[config.mk]
export PLATFORM = asap7
export DESIGN_NAME = mem_bus_arbiter
export DESIGN_NICKNAME = d
export VERILOG_FILES = /design/src/rtl/sys_defs.sv /design/src/rtl/mem_tag_table.sv /design/src/rtl/mem_bus_arbiter.sv
export SDC_FILE = /design/constraint.sdc
export NUM_CORES = 1
export LEC_CHECK = 0
export BUFFER_PORTS_ARGS = -buffer_cell BUFx2_ASAP7_75t_R
export CAP_MARGIN = 25
export CORE_MARGIN = 0.5
export CORE_UTILIZATION = 42
export CORNER = WC
export DETAILED_ROUTE_END_ITERATION = 10
export PLACE_DENSITY = 0.83
export SYNTH_ARGS = -nofsm -noshare
export SYNTH_HDL_FRONTEND = slang
export SYNTH_SLANG_ARGS = --single-unit
export TNS_END_PERCENT = 5
[constraint.sdc]
# times in ps, capacitances in fF
create_clock -name clock -period 570 [get_ports clock]
set_input_delay 57 -clock clock [delete_from_list [all_inputs] [get_ports clock]]
set_output_delay 57 -clock clock [all_outputs]
set_load 2 [all_outputs]
[src/rtl/sys_defs.sv]
// Shared bus/arbiter definitions for the memory bus arbiter slice.
package sys_defs;

  localparam int XLEN = 32;

  localparam logic [1:0] BUS_NONE  = 2'd0;
  localparam logic [1:0] BUS_LOAD  = 2'd1;
  localparam logic [1:0] BUS_STORE = 2'd2;

  localparam logic ARB_OWNER_I = 1'b0;
  localparam logic ARB_OWNER_D = 1'b1;

  typedef enum logic {
    DCACHE_PRI   = 1'b0,
    ICACHE_BOOST = 1'b1
  } arb_state_e;

  typedef struct packed {
    logic valid;
    logic owner;
    logic stale;
  } tag_entry_t;

endpackage

[src/rtl/mem_tag_table.sv]
// Outstanding memory tag table: owner/valid/stale per tag.
// Free is applied before allocate, so a same-cycle reuse keeps the new owner.
module mem_tag_table
  import sys_defs::*;
#(
  parameter int TAG_W = 4
) (
  input  logic             clock,
  input  logic             reset,
  input  logic             alloc_en,
  input  logic [TAG_W-1:0] alloc_tag,
  input  logic             alloc_owner,
  input  logic             free_en,
  input  logic [TAG_W-1:0] ret_tag,
  input  logic             flush,
  output logic             ret_valid,
  output logic             ret_owner,
  output logic             ret_stale
);

  localparam int N = 1 << TAG_W;

  tag_entry_t tbl_q [N];
  tag_entry_t tbl_d [N];

  always_comb begin
    for (int i = 0; i < N; i++) begin
      tbl_d[i] = tbl_q[i];
      if (flush && tbl_q[i].valid &&
          tbl_q[i].owner == ARB_OWNER_I)
        tbl_d[i].stale = 1'b1;
    end
    if (free_en)
      tbl_d[ret_tag] = '0;
    if (alloc_en) begin
      tbl_d[alloc_tag].valid = 1'b1;
      tbl_d[alloc_tag].owner = alloc_owner;
      tbl_d[alloc_tag].stale = 1'b0;
    end
  end

  always_ff @(posedge clock or posedge reset) begin
    if (reset) begin
      for (int i = 0; i < N; i++)
        tbl_q[i] <= '0;
    end else begin
      for (int i = 0; i < N; i++)
        tbl_q[i] <= tbl_d[i];
    end
  end

  assign ret_valid = tbl_q[ret_tag].valid;
  assign ret_owner = tbl_q[ret_tag].owner;
  assign ret_stale = tbl_q[ret_tag].stale;

endmodule

[src/rtl/mem_bus_arbiter.sv]
// icache/dcache memory bus arbiter with tag-based return routing.
// Define ARB_STARVE_GUARD_EN to enable the icache starvation boost.
module mem_bus_arbiter
  import sys_defs::*;
#(
  parameter int STARVE_LIMIT = 8,
  parameter int TAG_W        = 4
) (
  input  logic             clock,
  input  logic             reset,
  input  logic [1:0]       icache_command,
  input  logic [XLEN-1:0]  icache_addr,
  input  logic             icache_flush,
  input  logic [1:0]       dcache_command,
  input  logic [XLEN-1:0]  dcache_addr,
  input  logic [63:0]      dcache_data,
  input  logic [TAG_W-1:0] mem2proc_response,
  input  logic [63:0]      mem2proc_data,
  input  logic [TAG_W-1:0] mem2proc_tag,
  output logic [1:0]       proc2mem_command,
  output logic [XLEN-1:0]  proc2mem_addr,
  output logic [63:0]      proc2mem_data,
  output logic [TAG_W-1:0] icache_response,
  output logic [TAG_W-1:0] dcache_response,
  output logic [TAG_W-1:0] icache_tag,
  output logic [TAG_W-1:0] dcache_tag,
  output logic [63:0]      mem_data_out,
  output logic             grant_dcache
);

  logic            i_pend, d_pend;
  logic            grant_i, grant_d;
  logic [1:0]      cmd_w;
  logic [XLEN-1:0] addr_w;

  assign i_pend = icache_command != BUS_NONE;
  assign d_pend = dcache_command != BUS_NONE;

`ifdef ARB_STARVE_GUARD_EN
  localparam int CNT_W = $clog2(STARVE_LIMIT + 1);
  localparam logic [CNT_W-1:0] CNT_TRIP =
    CNT_W'(STARVE_LIMIT - 1);

  arb_state_e       state_q, state_d;
  logic [CNT_W-1:0] starve_q, starve_d;
  logic             i_denied;

  assign grant_i = (state_q == ICACHE_BOOST) ?
                   i_pend : (i_pend && !d_pend);
  assign i_denied = i_pend && !grant_i;

  always_comb begin
    starve_d = '0;
    if (i_denied)
      starve_d = (&starve_q) ? starve_q : starve_q + 1'b1;
    state_d = DCACHE_PRI;
    if (state_q == DCACHE_PRI && i_denied &&
        starve_q == CNT_TRIP)
      state_d = ICACHE_BOOST;
  end

  always_ff @(posedge clock or posedge reset) begin
    if (reset) begin
      state_q  <= DCACHE_PRI;
      starve_q <= '0;
    end else begin
      state_q  <= state_d;
      starve_q <= starve_d;
    end
  end
`else
  assign grant_i = i_pend && !d_pend;
`endif

  assign grant_d = d_pend && !grant_i;

  always_comb begin
    cmd_w  = BUS_NONE;
    addr_w = '0;
    if (grant_d) begin
      cmd_w  = dcache_command;
      addr_w = dcache_addr;
    end else if (grant_i) begin
      cmd_w  = icache_command;
      addr_w = icache_addr;
    end
  end

  logic alloc_en, free_en, flush;
  logic ret_valid, ret_owner, ret_stale, ret_hit;

  assign alloc_en = !reset && (mem2proc_response != '0) &&
                    cmd_w == BUS_LOAD;
  assign ret_hit  = (mem2proc_tag != '0) && ret_valid;
  assign free_en  = !reset && ret_hit;
  assign flush    = !reset && icache_flush;

  mem_tag_table #(
    .TAG_W(TAG_W)
  ) u_tag_table (
    .clock      (clock),
    .reset      (reset),
    .alloc_en   (alloc_en),
    .alloc_tag  (mem2proc_response),
    .alloc_owner(grant_d ? ARB_OWNER_D : ARB_OWNER_I),
    .free_en    (free_en),
    .ret_tag    (mem2proc_tag),
    .flush      (flush),
    .ret_valid  (ret_valid),
    .ret_owner  (ret_owner),
    .ret_stale  (ret_stale)
  );

  always_comb begin
    proc2mem_command = reset ? BUS_NONE : cmd_w;
    proc2mem_addr    = reset ? '0 : addr_w;
    icache_response  = (!reset && grant_i) ? mem2proc_response : '0;
    dcache_response  = (!reset && grant_d) ? mem2proc_response : '0;
    grant_dcache     = !reset && grant_d;
    icache_tag       = '0;
    dcache_tag       = '0;
    if (free_en) begin
      if (ret_owner == ARB_OWNER_D)
        dcache_tag = mem2proc_tag;
      else if (!ret_stale)
        icache_tag = mem2proc_tag;
    end
  end

  assign proc2mem_data = dcache_data;
  assign mem_data_out  = mem2proc_data;

endmodule

[asap7_excerpts/config.mk]
# Excerpt of asap7/config.mk
# A value set with ?= is a default, which the design's own settings replace.
export DONT_USE_CELLS          = *x1p*_ASAP7* *xp*_ASAP7*
export DONT_USE_CELLS          += SDF* ICG*
export MIN_ROUTING_LAYER       ?= M2
export MIN_CLK_ROUTING_LAYER   ?= M4
export MAX_ROUTING_LAYER       ?= M7
[asap7_excerpts/tech.lef]
# Excerpt of asap7/lef/asap7_tech_1x_201209.lef
LAYER M2
  TYPE ROUTING ;
  DIRECTION HORIZONTAL ;
  WIDTH 0.018 ;
  PITCH 0.045 0.036 ;
END M2
LAYER M3
  TYPE ROUTING ;
  DIRECTION VERTICAL ;
  PITCH 0.036 ;
  WIDTH 0.018 ;
END M3
LAYER M4
  TYPE ROUTING ;
  DIRECTION HORIZONTAL ;
  PITCH 0.048 ;
  WIDTH 0.024 ;
END M4
LAYER M5
  TYPE ROUTING ;
  DIRECTION VERTICAL ;
  PITCH 0.048 ;
  WIDTH 0.024 ;
END M5
LAYER M6
  TYPE ROUTING ;
  DIRECTION HORIZONTAL ;
  PITCH 0.064 ;
  WIDTH 0.032 ;
END M6
LAYER M7
  TYPE ROUTING ;
  DIRECTION VERTICAL ;
  PITCH 0.064 ;
  WIDTH 0.032 ;
  TYPE ROUTING ;
  DIRECTION VERTICAL ;
END M7
# Excerpt of asap7/lef/asap7sc7p5t_28_R_1x_220121a.lef
SITE asap7sc7p5t
  CLASS CORE ;
  SIZE 0.054 BY 0.270 ;
END asap7sc7p5t
[asap7_excerpts/setRC.tcl]
# Excerpt of asap7/setRC.tcl
# Resistance in kohm and capacitance in fF, per um of wire. Final timing uses extracted values instead.
set_layer_rc -layer M2 -resistance 4.62311E-02 -capacitance 1.84542E-01
set_layer_rc -layer M3 -resistance 3.63251E-02 -capacitance 1.53955E-01
set_layer_rc -layer M4 -resistance 2.03083E-02 -capacitance 1.89434E-01
set_layer_rc -layer M5 -resistance 1.93005E-02 -capacitance 1.71593E-01
set_layer_rc -layer M6 -resistance 1.18619E-02 -capacitance 1.76146E-01
set_layer_rc -layer M7 -resistance 1.25311E-02 -capacitance 1.47030E-01
set_wire_rc -signal -resistance 3.23151E-02 -capacitance 1.73323E-01
set_wire_rc -clock -resistance 5.13971E-02 -capacitance 1.44549E-01
[asap7_excerpts/cells.lib]
/* Parts of the Liberty data used for synthesis and timing (excerpt, values as in the source). It
   holds, for a selection of cell families, the type with the most instances after synthesis of the
   first run. It also covers part of the worst setup path after synthesis of the first run. Some of
   that path's arcs have their delay table, with only the index points near the path's slews and
   loads. Where several tables fit an arc's edges, the slowest sets its delay; tables that set no
   delay on this path are left out. Further tables are examples, with their first few index points
   only. All files have the units and conditions of the first. Other cells, attributes and tables
   are omitted. */
/* asap7/lib/NLDM/asap7sc7p5t_AO_RVT_SS_nldm_211120.lib.gz */
library (asap7sc7p5t_AO_RVT_SS_nldm_211120) {
  delay_model : table_lookup;
  capacitive_load_unit (1,ff);
  leakage_power_unit : "1pW";
  time_unit : "1ps";
  voltage_unit : "1V";
  nom_temperature : 100;
  nom_voltage : 0.63;
  operating_conditions (PVT_0P63V_100C) {
    process : 1;
    temperature : 100;
    voltage : 0.63;
  }
  lu_table_template (delay_template_7x7_x1) {
    variable_1 : input_net_transition;
    variable_2 : total_output_net_capacitance;
  }
  cell (AO32x1_ASAP7_75t_R) {
    area : 0.11664;
    pin (Y) {
      direction : output;
      function : "(A1 * A2 * A3) + (B1 * B2)";
      timing () {
        related_pin : "A2";
        timing_sense : positive_unate;
        timing_type : combinational;
        when : "(A1 * A3 * !B1 * !B2)";
        cell_rise (delay_template_7x7_x1) {
          index_1 ("160, 320");
          index_2 ("0.72, 1.44");
          values ( \
            "60.712, 66.8469", \
            "75.7446, 82.3887" \
          );
        }
      }
    }
    pin (A1) {
      direction : input;
      capacitance : 0.466978;
    }
    pin (A2) {
      direction : input;
      capacitance : 0.382854;
    }
    pin (A3) {
      direction : input;
      capacitance : 0.431154;
    }
    pin (B1) {
      direction : input;
      capacitance : 0.415392;
    }
    pin (B2) {
      direction : input;
      capacitance : 0.373094;
    }
  }
}
/* asap7/lib/NLDM/asap7sc7p5t_INVBUF_RVT_SS_nldm_220122.lib.gz */
library (asap7sc7p5t_INVBUF_RVT_SS_nldm_211120) {
  lu_table_template (delay_template_7x7_x1) {
    variable_1 : input_net_transition;
    variable_2 : total_output_net_capacitance;
  }
  cell (BUFx2_ASAP7_75t_R) {
    area : 0.0729;
    leakage_power () {
      value : 1885.9;
    }
    pin (Y) {
      direction : output;
      function : "A";
      timing () {
        related_pin : "A";
        timing_sense : positive_unate;
        timing_type : combinational;
        cell_rise (delay_template_7x7_x1) {
          index_1 ("10, 20, 40, 80");
          index_2 ("1.44, 2.88, 5.76, 11.52, 23.04, 46.08");
          values ( \
            "26.3042, 31.6256, 41.1868, 59.9505, 96.839, 170.67", \
            "29.897, 35.1704, 44.8399, 63.53, 100.531, 174.337", \
            "36.702, 41.9959, 51.6744, 70.2806, 107.291, 181.112", \
            "46.8935, 52.3365, 62.1418, 80.8792, 117.768, 191.583" \
          );
        }
      }
    }
    pin (A) {
      direction : input;
      capacitance : 0.5065;
    }
  }
  cell (INVx1_ASAP7_75t_R) {
    area : 0.04374;
    leakage_power () {
      value : 707.158;
    }
    pin (Y) {
      direction : output;
      function : "!A";
      timing () {
        related_pin : "A";
        timing_sense : negative_unate;
        timing_type : combinational;
        cell_rise (delay_template_7x7_x1) {
          index_1 ("5, 10, 20");
          index_2 ("2.88, 5.76");
          values ( \
            "23.8787, 42.3144", \
            "25.6911, 44.1006", \
            "29.3156, 47.7034" \
          );
        }
      }
    }
    pin (A) {
      direction : input;
      capacitance : 0.578766;
    }
  }
}
/* asap7/lib/NLDM/asap7sc7p5t_SEQ_RVT_SS_nldm_220123.lib */
library (asap7sc7p5t_SEQ_RVT_SS_nldm_220123) {
  power_lut_template (passive_power_template_7x1) {
    variable_1 : input_transition_time;
  }
  cell (DFFASRHQNx1_ASAP7_75t_R) {
    area : 0.37908;
    leakage_power () {
      value : 4004.39;
    }
    pin (QN) {
      direction : output;
      function : "IQN";
    }
    pin (CLK) {
      direction : input;
      capacitance : 0.433982;
      internal_power () {
        when : "(!D * !RESETN * !SETN * !QN)";
        rise_power (passive_power_template_7x1) {
          index_1 ("5, 10");
          values ( \
            "0.212268, 0.210696" \
          );
        }
      }
    }
    pin (D) {
      direction : input;
      capacitance : 0.527811;
    }
    pin (RESETN) {
      direction : input;
      capacitance : 0.704025;
    }
    pin (SETN) {
      direction : input;
      capacitance : 1.02641;
    }
    ff (IQN,IQNN) {
      clear : "!SETN";
      clocked_on : "CLK";
      next_state : "!D";
      preset : "!RESETN";
    }
  }
}
* Yosys cells after proc, flatten, opt, wreduce, memory -nomap -nowiden
Index checks and enable logic that the tools add are counted.
Word-level totals: bits in registers 48, bits of input ports 207, output and inout bits 179, word-level logic and storage cells 169
Operators by class: $lt $le $gt $ge 4, equal/unequal tests 1, mux-type cells 46, bitwise logic cells 20, reductions and logical operators 50
Operators with widths (number):
- 48-bit bitwise mux | 3
- 32-bit 2-to-1 mux | 3
- 48-bit 2-to-1 mux | 2
- 48-bit AND | 1
- 3-bit demux with 4-bit select | 4
- 48-bit NOT | 1
- 1-bit logical AND | 43
- 4-bit 2-to-1 mux | 7
- 1-bit 2-to-1 mux | 18
- 1-bit NOT | 16
- 3-bit binary-select mux with 4-bit select | 1
- 3-bit 2-to-1 mux | 4
- 5-bit greater-or-equal comparator, second input constant | 2
- 5-bit by 1-bit < comparator with 1-bit output, second input constant | 2
- 4-bit NOT with 5-bit output | 2
- 2-bit 2-to-1 mux | 4
- 4-bit nonzero test | 2
- 2-bit nonzero test | 2
- 1-bit zero test | 3
- 2-bit by 1-bit equality test with 1-bit output, second input constant | 1

* Longest topological paths before layout
Gate-level depths: netlist of the first run.
word-level depth 12, gate-level depth with buffers 8, gate-level depth less buffers 6

* Cells and area by module
A second synthesis of the first run with hierarchy kept.
Second synthesis, totals: cell total of the unflattened synthesis 573, area total of the unflattened synthesis 63.394 um2
By module, submodules not included:
- mem_tag_table | times used 1, cells an instance 335, area an instance 43.478 um2, seq. area each 18.196 um2
- mem_bus_arbiter | times used 1, cells an instance 238, area an instance 19.916 um2, seq. area each 0.000 um2

* Least setup slack after synthesis of the first run
No wires, ideal clock.
path type input to output, from input reset, to output proc2mem_addr[28], data arrival time 393.6 ps, required time 513.0 ps, path slack 119.4 ps, cell stages on the path 5, path buffers 3, cells stage by stage INVx1 -> BUFx2 -> BUFx2 -> AO32x1 -> BUFx2
On the way: cells in the longest elaborated chain, start to end 1
Ends and longest elaborated chain:
- start, declared | RTL line mem_bus_arbiter.sv:10 | input logic reset,
- 32-bit 2-to-1 mux | RTL line mem_bus_arbiter.sv:116 | proc2mem_addr = reset ? '0 : addr_w;
- end, declared | RTL line mem_bus_arbiter.sv:21 | output logic [XLEN-1:0] proc2mem_addr,
Every way passes these cells.

* Final worst setup path of the first run
from register u_tag_table.tbl_q[14] (netlist bit), to output icache_tag[2]
On the way: cells in the longest elaborated chain, start to end 6
Ends and longest elaborated chain:
- start, declared | RTL line mem_tag_table.sv:23 | tag_entry_t tbl_q [N];
- start signal, assigned by index | RTL line mem_tag_table.sv:48 | tbl_q[i] <= tbl_d[i];
- 3-bit binary-select mux with 4-bit select | RTL line mem_tag_table.sv:52 | assign ret_valid = tbl_q[ret_tag].valid;
- 3-bit 2-to-1 mux (implied by the code) (2 in series) | RTL line mem_tag_table.sv:52
- 1-bit logical AND | RTL line mem_bus_arbiter.sv:94 | assign ret_hit = (mem2proc_tag != '0) && ret_valid;
- 1-bit logical AND | RTL line mem_bus_arbiter.sv:95 | assign free_en = !reset && ret_hit;
- 4-bit 2-to-1 mux | RTL line mem_bus_arbiter.sv:122 | if (free_en) begin
- end, declared | RTL line mem_bus_arbiter.sv:25 | output logic [TAG_W-1:0] icache_tag,
Every way passes these cells. The select of a mux whose other input is x is not followed.

* Cells and area after synthesis of the first run, for the excerpt's cell types
Cells by type:
- BUFx2 | number 193, area of all instances 14.070 um2
- INVx1 | number 54, area of all instances 2.362 um2
- DFFASRHQNx1 | number 46, area of all instances 17.438 um2
- AO32x1 | number 32, area of all instances 3.732 um2
- types not in the excerpt (30) | number 232, area of all instances 23.503 um2
- total | number 557, area of all instances 61.105 um2

* Worst setup path after synthesis of the first run, arc by arc
No wires, ideal clock.
Start of the path: path type input to output, arrival at the input port 57.0 ps
Arcs:
- INVx1 | timing arc A->Y, edges fall->rise, slew at the input 0.0 ps, fanout 8, load capacitance 4.59 fF, cell delay 33.1 ps, output arrival 90.1 ps
- BUFx2 | timing arc A->Y, edges rise->rise, slew at the input 68.6 ps, fanout 10, load capacitance 3.95 fF, cell delay 53.0 ps, output arrival 143.1 ps
- BUFx2 | timing arc A->Y, edges rise->rise, slew at the input 35.3 ps, fanout 55, load capacitance 36.47 fF, cell delay 148.7 ps, output arrival 291.8 ps
- AO32x1 | timing arc A2->Y, edges rise->rise, slew at the input 263.1 ps, fanout 1, load capacitance 0.51 fF, cell delay 68.5 ps, output arrival 360.3 ps
- BUFx2 | timing arc A->Y, edges rise->rise, slew at the input 24.0 ps, fanout 1, load capacitance 2.00 fF, cell delay 33.3 ps, output arrival 393.6 ps
End of the path: data arrival time 393.6 ps, required time 513.0 ps, path slack 119.4 ps

==> results of run 1 <==
[cell type report]
class                           instances  area, µm²
Multi-Input combinational cell        255       26.3
Clock buffer                            7      0.656
Sequential cell                        46       17.4
Fill cell                             675       80.8
Timing Repair Buffer                  137       10.2
Inverter                               54       2.39
Clock inverter                          1     0.0729
Tie cell                               46       2.01
Tap cell                               88       2.57
[timing repair]
action / in CTS / in global routing
hold buffers: 0 / 0
endpoints found under the setup margin: 8 / 8
resized for setup: 0 / 6
setup buffers: 1 / 1
pin swaps: 0 / 9
[worst max-delay path, delay by kind of cell (launching register included)]
family,cells,cell delay [ps]
AOI/OAI and AO/OA,3,146
buffers and inverters,1,30
DFF,1,102
and+or+nand+nor,3,143
[routing by layer]
layer | GRT usage | wire length [µm] | vias to the layer above
M6 | 0.0420 | 50 | 8
M4 | 0.0583 | 284 | 234
M3 | 0.210 | 703 | 499
M1 | - | - | 1663
M7 | 0 | 0 | -
M5 | 0.0669 | 181 | 72
M2 | 0.231 | 501 | 2387
[logic make-up (layout without fill, tap and decap cells)]
group / after synthesis / after routing / synth area share
other: 1 / 46 / 0.000716
and+or+nand+nor: 139 / 139 / 0.207
buffers and inverters: 255 / 199 / 0.284
DFF: 46 / 46 / 0.285
AOI/OAI and AO/OA: 116 / 116 / 0.223
[worst min-delay path by stage]
stage / start / to / slack (ps) / depth (start not counted)
floorplan: u_tag_table.tbl_q[45]$_DFF_PP0_ / u_tag_table.tbl_q[45]$_DFF_PP0_ / 70 / 1
global placement: u_tag_table.tbl_q[45]$_DFF_PP0_ / u_tag_table.tbl_q[45]$_DFF_PP0_ / 76 / 1
detailed placement: u_tag_table.tbl_q[45]$_DFF_PP0_ / u_tag_table.tbl_q[45]$_DFF_PP0_ / 78 / 1
CTS: dcache_command[1] / u_tag_table.tbl_q[1]$_DFF_PP0_ / 14 / 3
global route: dcache_command[1] / u_tag_table.tbl_q[25]$_DFF_PP0_ / 13 / 3
finish: dcache_command[1] / u_tag_table.tbl_q[1]$_DFF_PP0_ / 15 / 3
[through the flow]
step	cell area, µm²	std cells	setup WS [ps]
finish	61.6	634	8.31
CTS	61.4	633	1.03
global placement	60.6	624	32.3
detailed placement	60.6	624	19.5
global route	61.6	634	-2.90
floorplan	63.1	602	119
[synthesized netlist by cell type, drive strengths merged (2+ instances only)]
master	instances
BUF	201
INV	54
DFFASRHQN	46
AND3	34
AO32	32
OA211	29
NAND2	28
AND2	23
AO21	21
NOR2	19
OR3	13
AO22	9
OR2	7
AND4	6
OAI21	5
AOI21	4
OA21	4
AOI211	3
OA33	3
OR4	3
OR5	3
AO221	2
NAND3	2
[power by group]
part           leakage, nW  switching, mW  internal [mW]
sequential             107         0.0182          0.100
combinational          476         0.0465         0.0523
clock                 11.2         0.0235         0.0157
total                  595         0.0882          0.168
[placed cells by master, fill, tap and decap left out, types with 2 or more instances in the layout]
cell	instances
BUFx2	130
INVx1	53
DFFASRHQNx1	46
TIEHIx1	46
AND3x1	34
AO32x1	32
OA211x2	29
NAND2x1	28
AND2x2	22
AO21x1	21
NOR2x1	18
OR3x1	13
AO22x1	9
BUFx3	8
OR2x2	7
AND4x1	6
OAI21x1	5
BUFx4	5
OA21x2	4
AOI21x1	4
OR5x1	3
OR4x1	3
AOI211x1	3
OA33x2	3
INVx3	2
NAND3x1	2
AO221x1	2
==> impl_metrics.env, run 1 <==
export IMPL_start_util=0.429
export IMPL_drc=0
export IMPL_avgSynthCellArea_um2=0.110
export IMPL_first_pass_iters=4
export IMPL_crit_required_ps=513
export IMPL_cts_buffers=5
export IMPL_syn_inst=557
export IMPL_reg2reg_slack_ps=125
export IMPL_avgViaCountPerCell=7.67
export IMPL_regMostFlops="u_tag_table.tbl_q"
export IMPL_grt_first_pass_wirelength_um=2440
export IMPL_start_kind="register"
export IMPL_rr_worst_depth=7
export IMPL_arrival_ps=505
export IMPL_dieArea_um2=171
export IMPL_ys_ff_latch=46
export IMPL_wl_um=1720
export IMPL_ios=386
export IMPL_insertion_delay_ps=83
export IMPL_fp_dieW_um=13.1
export IMPL_synth_main_ff_cell="DFFASRHQNx1"
export IMPL_netlist_area_um2=61.1
export IMPL_clock_sinks=46
export IMPL_synth_cell_type_count=34
export IMPL_critPathKind="register to output pin"
export IMPL_root_buffer="BUFx4"
export IMPL_clk_pin_slew_worst_paths_ps=40
export IMPL_cap_violations=0
export IMPL_leakagePower_nw=595
export IMPL_wl_per_cell_um=2.71
export IMPL_cts_tree="built"
export IMPL_finalSetupViolCount=0
export IMPL_chipHeight_um=13.1
export IMPL_grt_use_total=0.119
export IMPL_area_delta_synth_final_pct=0.811
export IMPL_synth_top_cell_area_share=0.285
export IMPL_largest_reg_flops=46
export IMPL_utilization=0.433
export IMPL_drive_gt1_frac=0.396
export IMPL_setup_tns_ps=0
export IMPL_critPathLaunch="u_tag_table.tbl_q[14]$_DFF_PP0_"
export IMPL_core_area_um2=142
export IMPL_power_density_nw_per_um2=4170
export IMPL_path_cells="AND2x2, AO21x1, AO222x2, OR3x1, AOI22x1, AND3x1, BUFx3"
export IMPL_top_regs="u_tag_table.tbl_q (46)"
export IMPL_synth_area_leaders="DFFASRHQNx1, BUFx2, AO32x1"
export IMPL_yosysWarnings=1
export IMPL_synth_top_area_cell="DFFASRHQNx1"
export IMPL_ir_worst_vdd_mv=1.16
export IMPL_finalPower_mw=0.257
export IMPL_period_share=0.985
export IMPL_clk_path_buf_depth=2
export IMPL_via_count=4863
export IMPL_r2r_start="u_tag_table.tbl_q[17]$_DFF_PP0_"
export IMPL_drt_iter0_drc=84
export IMPL_num_rows=44
export IMPL_relSlewSlack=0.272
export IMPL_fin_hold_ws_ps=14.9
export IMPL_outcome="finished clean"
export IMPL_grt_overflow=0
export IMPL_maxSlewViolCount=0
export IMPL_grt_max_degree=51
export IMPL_antenna_cells=0
export IMPL_ant_nets=0
export IMPL_worstPathMaxFanout=4
export IMPL_reg2reg_to="u_tag_table.tbl_q[43]$_DFF_PP0_"
export IMPL_hold_viol_final=0
export IMPL_nNetsFinal=752
export IMPL_rsz0062_at_grt="yes"
export IMPL_port_buffers=129
export IMPL_async_flop_share=1.00
export IMPL_h_tree_depth=2
export IMPL_place_gp_congestion=0.627
export IMPL_cpMaxStageDelayCell="DFFASRHQNx1"
export IMPL_grt_pass1_vias=4407
export IMPL_max_freq_mhz=1780
export IMPL_skew_ps=5.83
export IMPL_tightest_slew_ps=233
export IMPL_cp_end_kind="output pin"
export IMPL_period_minus_slack_ps=562
export IMPL_hpwlAfterDp_um=1410
export IMPL_hold_class="input port to register"
export IMPL_cp_slowest_stage_delay_ps=102
export IMPL_endpoint="icache_tag[2]"
export IMPL_yosysSeqAreaShare=0.285
Power figures use the tool's default switching activity.
==> run 2: changes to the inputs <==
--- a/config.mk
+++ b/config.mk
@@ -7,11 +7,12 @@
 export LEC_CHECK = 0
 export BUFFER_PORTS_ARGS = -buffer_cell BUFx2_ASAP7_75t_R
 export CAP_MARGIN = 25
-export CORE_MARGIN = 0.5
-export CORE_UTILIZATION = 42
+export CORE_AREA = 0.5 0.5 12.9 13.1
 export CORNER = WC
+export CTS_BUF_LIST = BUFx8_ASAP7_75t_R
 export DETAILED_ROUTE_END_ITERATION = 10
-export PLACE_DENSITY = 0.83
+export DIE_AREA = 0 0 13.4 13.6
+export PLACE_DENSITY = 0.8
 export SYNTH_ARGS = -nofsm -noshare
 export SYNTH_HDL_FRONTEND = slang
 export SYNTH_SLANG_ARGS = --single-unit
==> run 2 against run 1 <==
Via count unchanged. Sequential power barely moved. Cell count rose by 0.63%. Non-clock buffer count did not move. Largest cell class unchanged. Critical path type is now input port to output pin. Core utilization fell by 2.7 points. Critical endpoint is now icache_tag[1].
==> impl_metrics.env, run 2 (same netlist as run 1, synthesis figures left out) <==
export IMPL_outcome="finished clean"
export IMPL_crit_buf_inv=3
export IMPL_hold_buffers=0
export IMPL_cp_end_kind="output pin"
export IMPL_crit_required_ps=513
export IMPL_placed_area_um2=60.9
export IMPL_wl_um=1530
export IMPL_tightest_slew_ps=234
export IMPL_postCtsSetupRepairBufs=0
export IMPL_h_tree_depth=2
export IMPL_chipHeight_um=13.6
export IMPL_max_freq_mhz=1780
export IMPL_fin_hold_ws_ps=25.0
export IMPL_num_rows=46
export IMPL_grt_overflow=0
export IMPL_cpMaxStageDelayCell="OA211x2"
export IMPL_finalSetupViolCount=0
export IMPL_grt_pass1_vias=4390
export IMPL_maxSlewViolCount=0
export IMPL_ios=386
export IMPL_clk_pin_slew_worst_paths_ps=26
export IMPL_insertion_delay_ps=69
export IMPL_core_area_um2=153
export IMPL_utilization=0.406
export IMPL_path_cells="BUFx2, INVx1, OA211x2, OA33x2, NAND3x1, OR2x2, AND3x1, BUFx2"
export IMPL_clk_path_buf_depth=2
export IMPL_final_cell_mix="BUFx2, INVx1, DFFASRHQNx1, TIEHIx1, AND3x1"
export IMPL_period_share=0.984
export IMPL_m4_length_um=199
export IMPL_ant_nets=0
export IMPL_first_pass_iters=3
export IMPL_setup_tns_ps=0
export IMPL_arrival_ps=504
export IMPL_port_buffers=129
export IMPL_final_area_um2=62.0
export IMPL_grt_use_total=0.0979
export IMPL_cp_slowest_stage_delay_ps=91
export IMPL_hpwlAfterDp_um=1210
export IMPL_mostFrequentLayoutCell="BUFx2"
export IMPL_dieArea_um2=182
export IMPL_cts_tree="built"
export IMPL_worstPathMaxFanout=15
export IMPL_cts_buffers=5
export IMPL_m3_wirelength_um=704
export IMPL_multiInputGateArea_um2=26.3
export IMPL_start_util=0.400
export IMPL_largest_reg_flops=46
export IMPL_leakagePower_nw=597
export IMPL_top_regs="u_tag_table.tbl_q (46)"
export IMPL_nNetsFinal=752
export IMPL_dp_cells=630
export IMPL_place_gp_congestion=0.628
export IMPL_skew_ps=3.76
export IMPL_clock_sinks=46
export IMPL_period_minus_slack_ps=561
export IMPL_ir_worst_vdd_mv=1.38
export IMPL_drt_iter0_drc=135
export IMPL_nFillCells=707
export IMPL_hold_class="input port to asynchronous set/reset pin"
export IMPL_wl_per_cell_um=2.40
export IMPL_critPathKind="input port to output pin"
export IMPL_cp_common_cell="BUFx2"
export IMPL_grt_first_pass_wirelength_um=2230
export IMPL_avgViaCountPerCell=7.62
export IMPL_regMostFlops="u_tag_table.tbl_q"
export IMPL_drc=0
export IMPL_relSlewSlack=0.270
export IMPL_wl_m2_um=447
export IMPL_grt_max_degree=51
export IMPL_via_count=4863
export IMPL_antenna_cells=0
export IMPL_drive_gt1_frac=0.396
export IMPL_root_buffer="BUFx8"
export IMPL_cp_top_family="buffers and inverters"
export IMPL_ff_latch_area_um2=17.4
export IMPL_power_density_nw_per_um2=4310
export IMPL_fp_dieW_um=13.4
export IMPL_cap_violations=0
export IMPL_fin_cells=638
export IMPL_rsz0062_at_grt="no"
export IMPL_area_delta_synth_final_pct=1.48
export IMPL_start_kind="input port"
export IMPL_hold_viol_final=0
-- run 2: where the power goes --
part | switching, mW | internal, mW
clock | 0.0253 | 0.0249
combinational | 0.0459 | 0.0519
sequential | 0.0176 | 0.101
total | 0.0888 | 0.178
-- run 2: final cells by class --
class                           count  share of cell area
Timing Repair Buffer              137               0.163
Clock inverter                      3             0.00329
Multi-Input combinational cell    255               0.424
Tie cell                           46              0.0324
Sequential cell                    46               0.281
Clock buffer                        5              0.0141
Tap cell                           92              0.0433
Inverter                           54              0.0388
-- run 2: what timing repair did --
item / CTS / global route
endpoints found under the hold margin: 0 / 0
endpoints found under the setup margin: 0 / 4
resized for setup: 0 / 1
-- run 2: final timing paths --
check	end	from	slack (ps)	depth (start not counted)
setup / recovery	icache_tag[1]	mem2proc_tag[0]	9	8
hold reg to reg	u_tag_table.tbl_q[45]$_DFF_PP0_	u_tag_table.tbl_q[45]$_DFF_PP0_	76	1
min in group clock	u_tag_table.tbl_q[25]$_DFF_PP0_	dcache_command[1]	34	3
max in group asynchronous	u_tag_table.tbl_q[17]$_DFF_PP0_	reset	417	3
hold / removal	u_tag_table.tbl_q[2]$_DFF_PP0_	reset	25	2
setup reg to reg	u_tag_table.tbl_q[42]$_DFF_PP0_	u_tag_table.tbl_q[17]$_DFF_PP0_	150	5
-- run 2: through the flow --
stage / setup WS, ps / total power, mW
6_report: 8.84 / 0.267
5_1_grt: 3.09 / 0.276
4_1_cts: 14.7 / 0.267
3_5_place_dp: 15.3 / 0.217
3_3_place_gp: 21.6 / 0.215
2_1_floorplan: 119 / 0.227
-- run 2: metal layers --
metal,vias to the layer above,global-route usage,share of wire
M7,-,0,0
M6,0,0.0429,0.036
M5,82,0.0412,0.081
M4,231,0.0291,0.13
M3,446,0.194,0.46
M2,2441,0.190,0.29
M1,1663,-,-
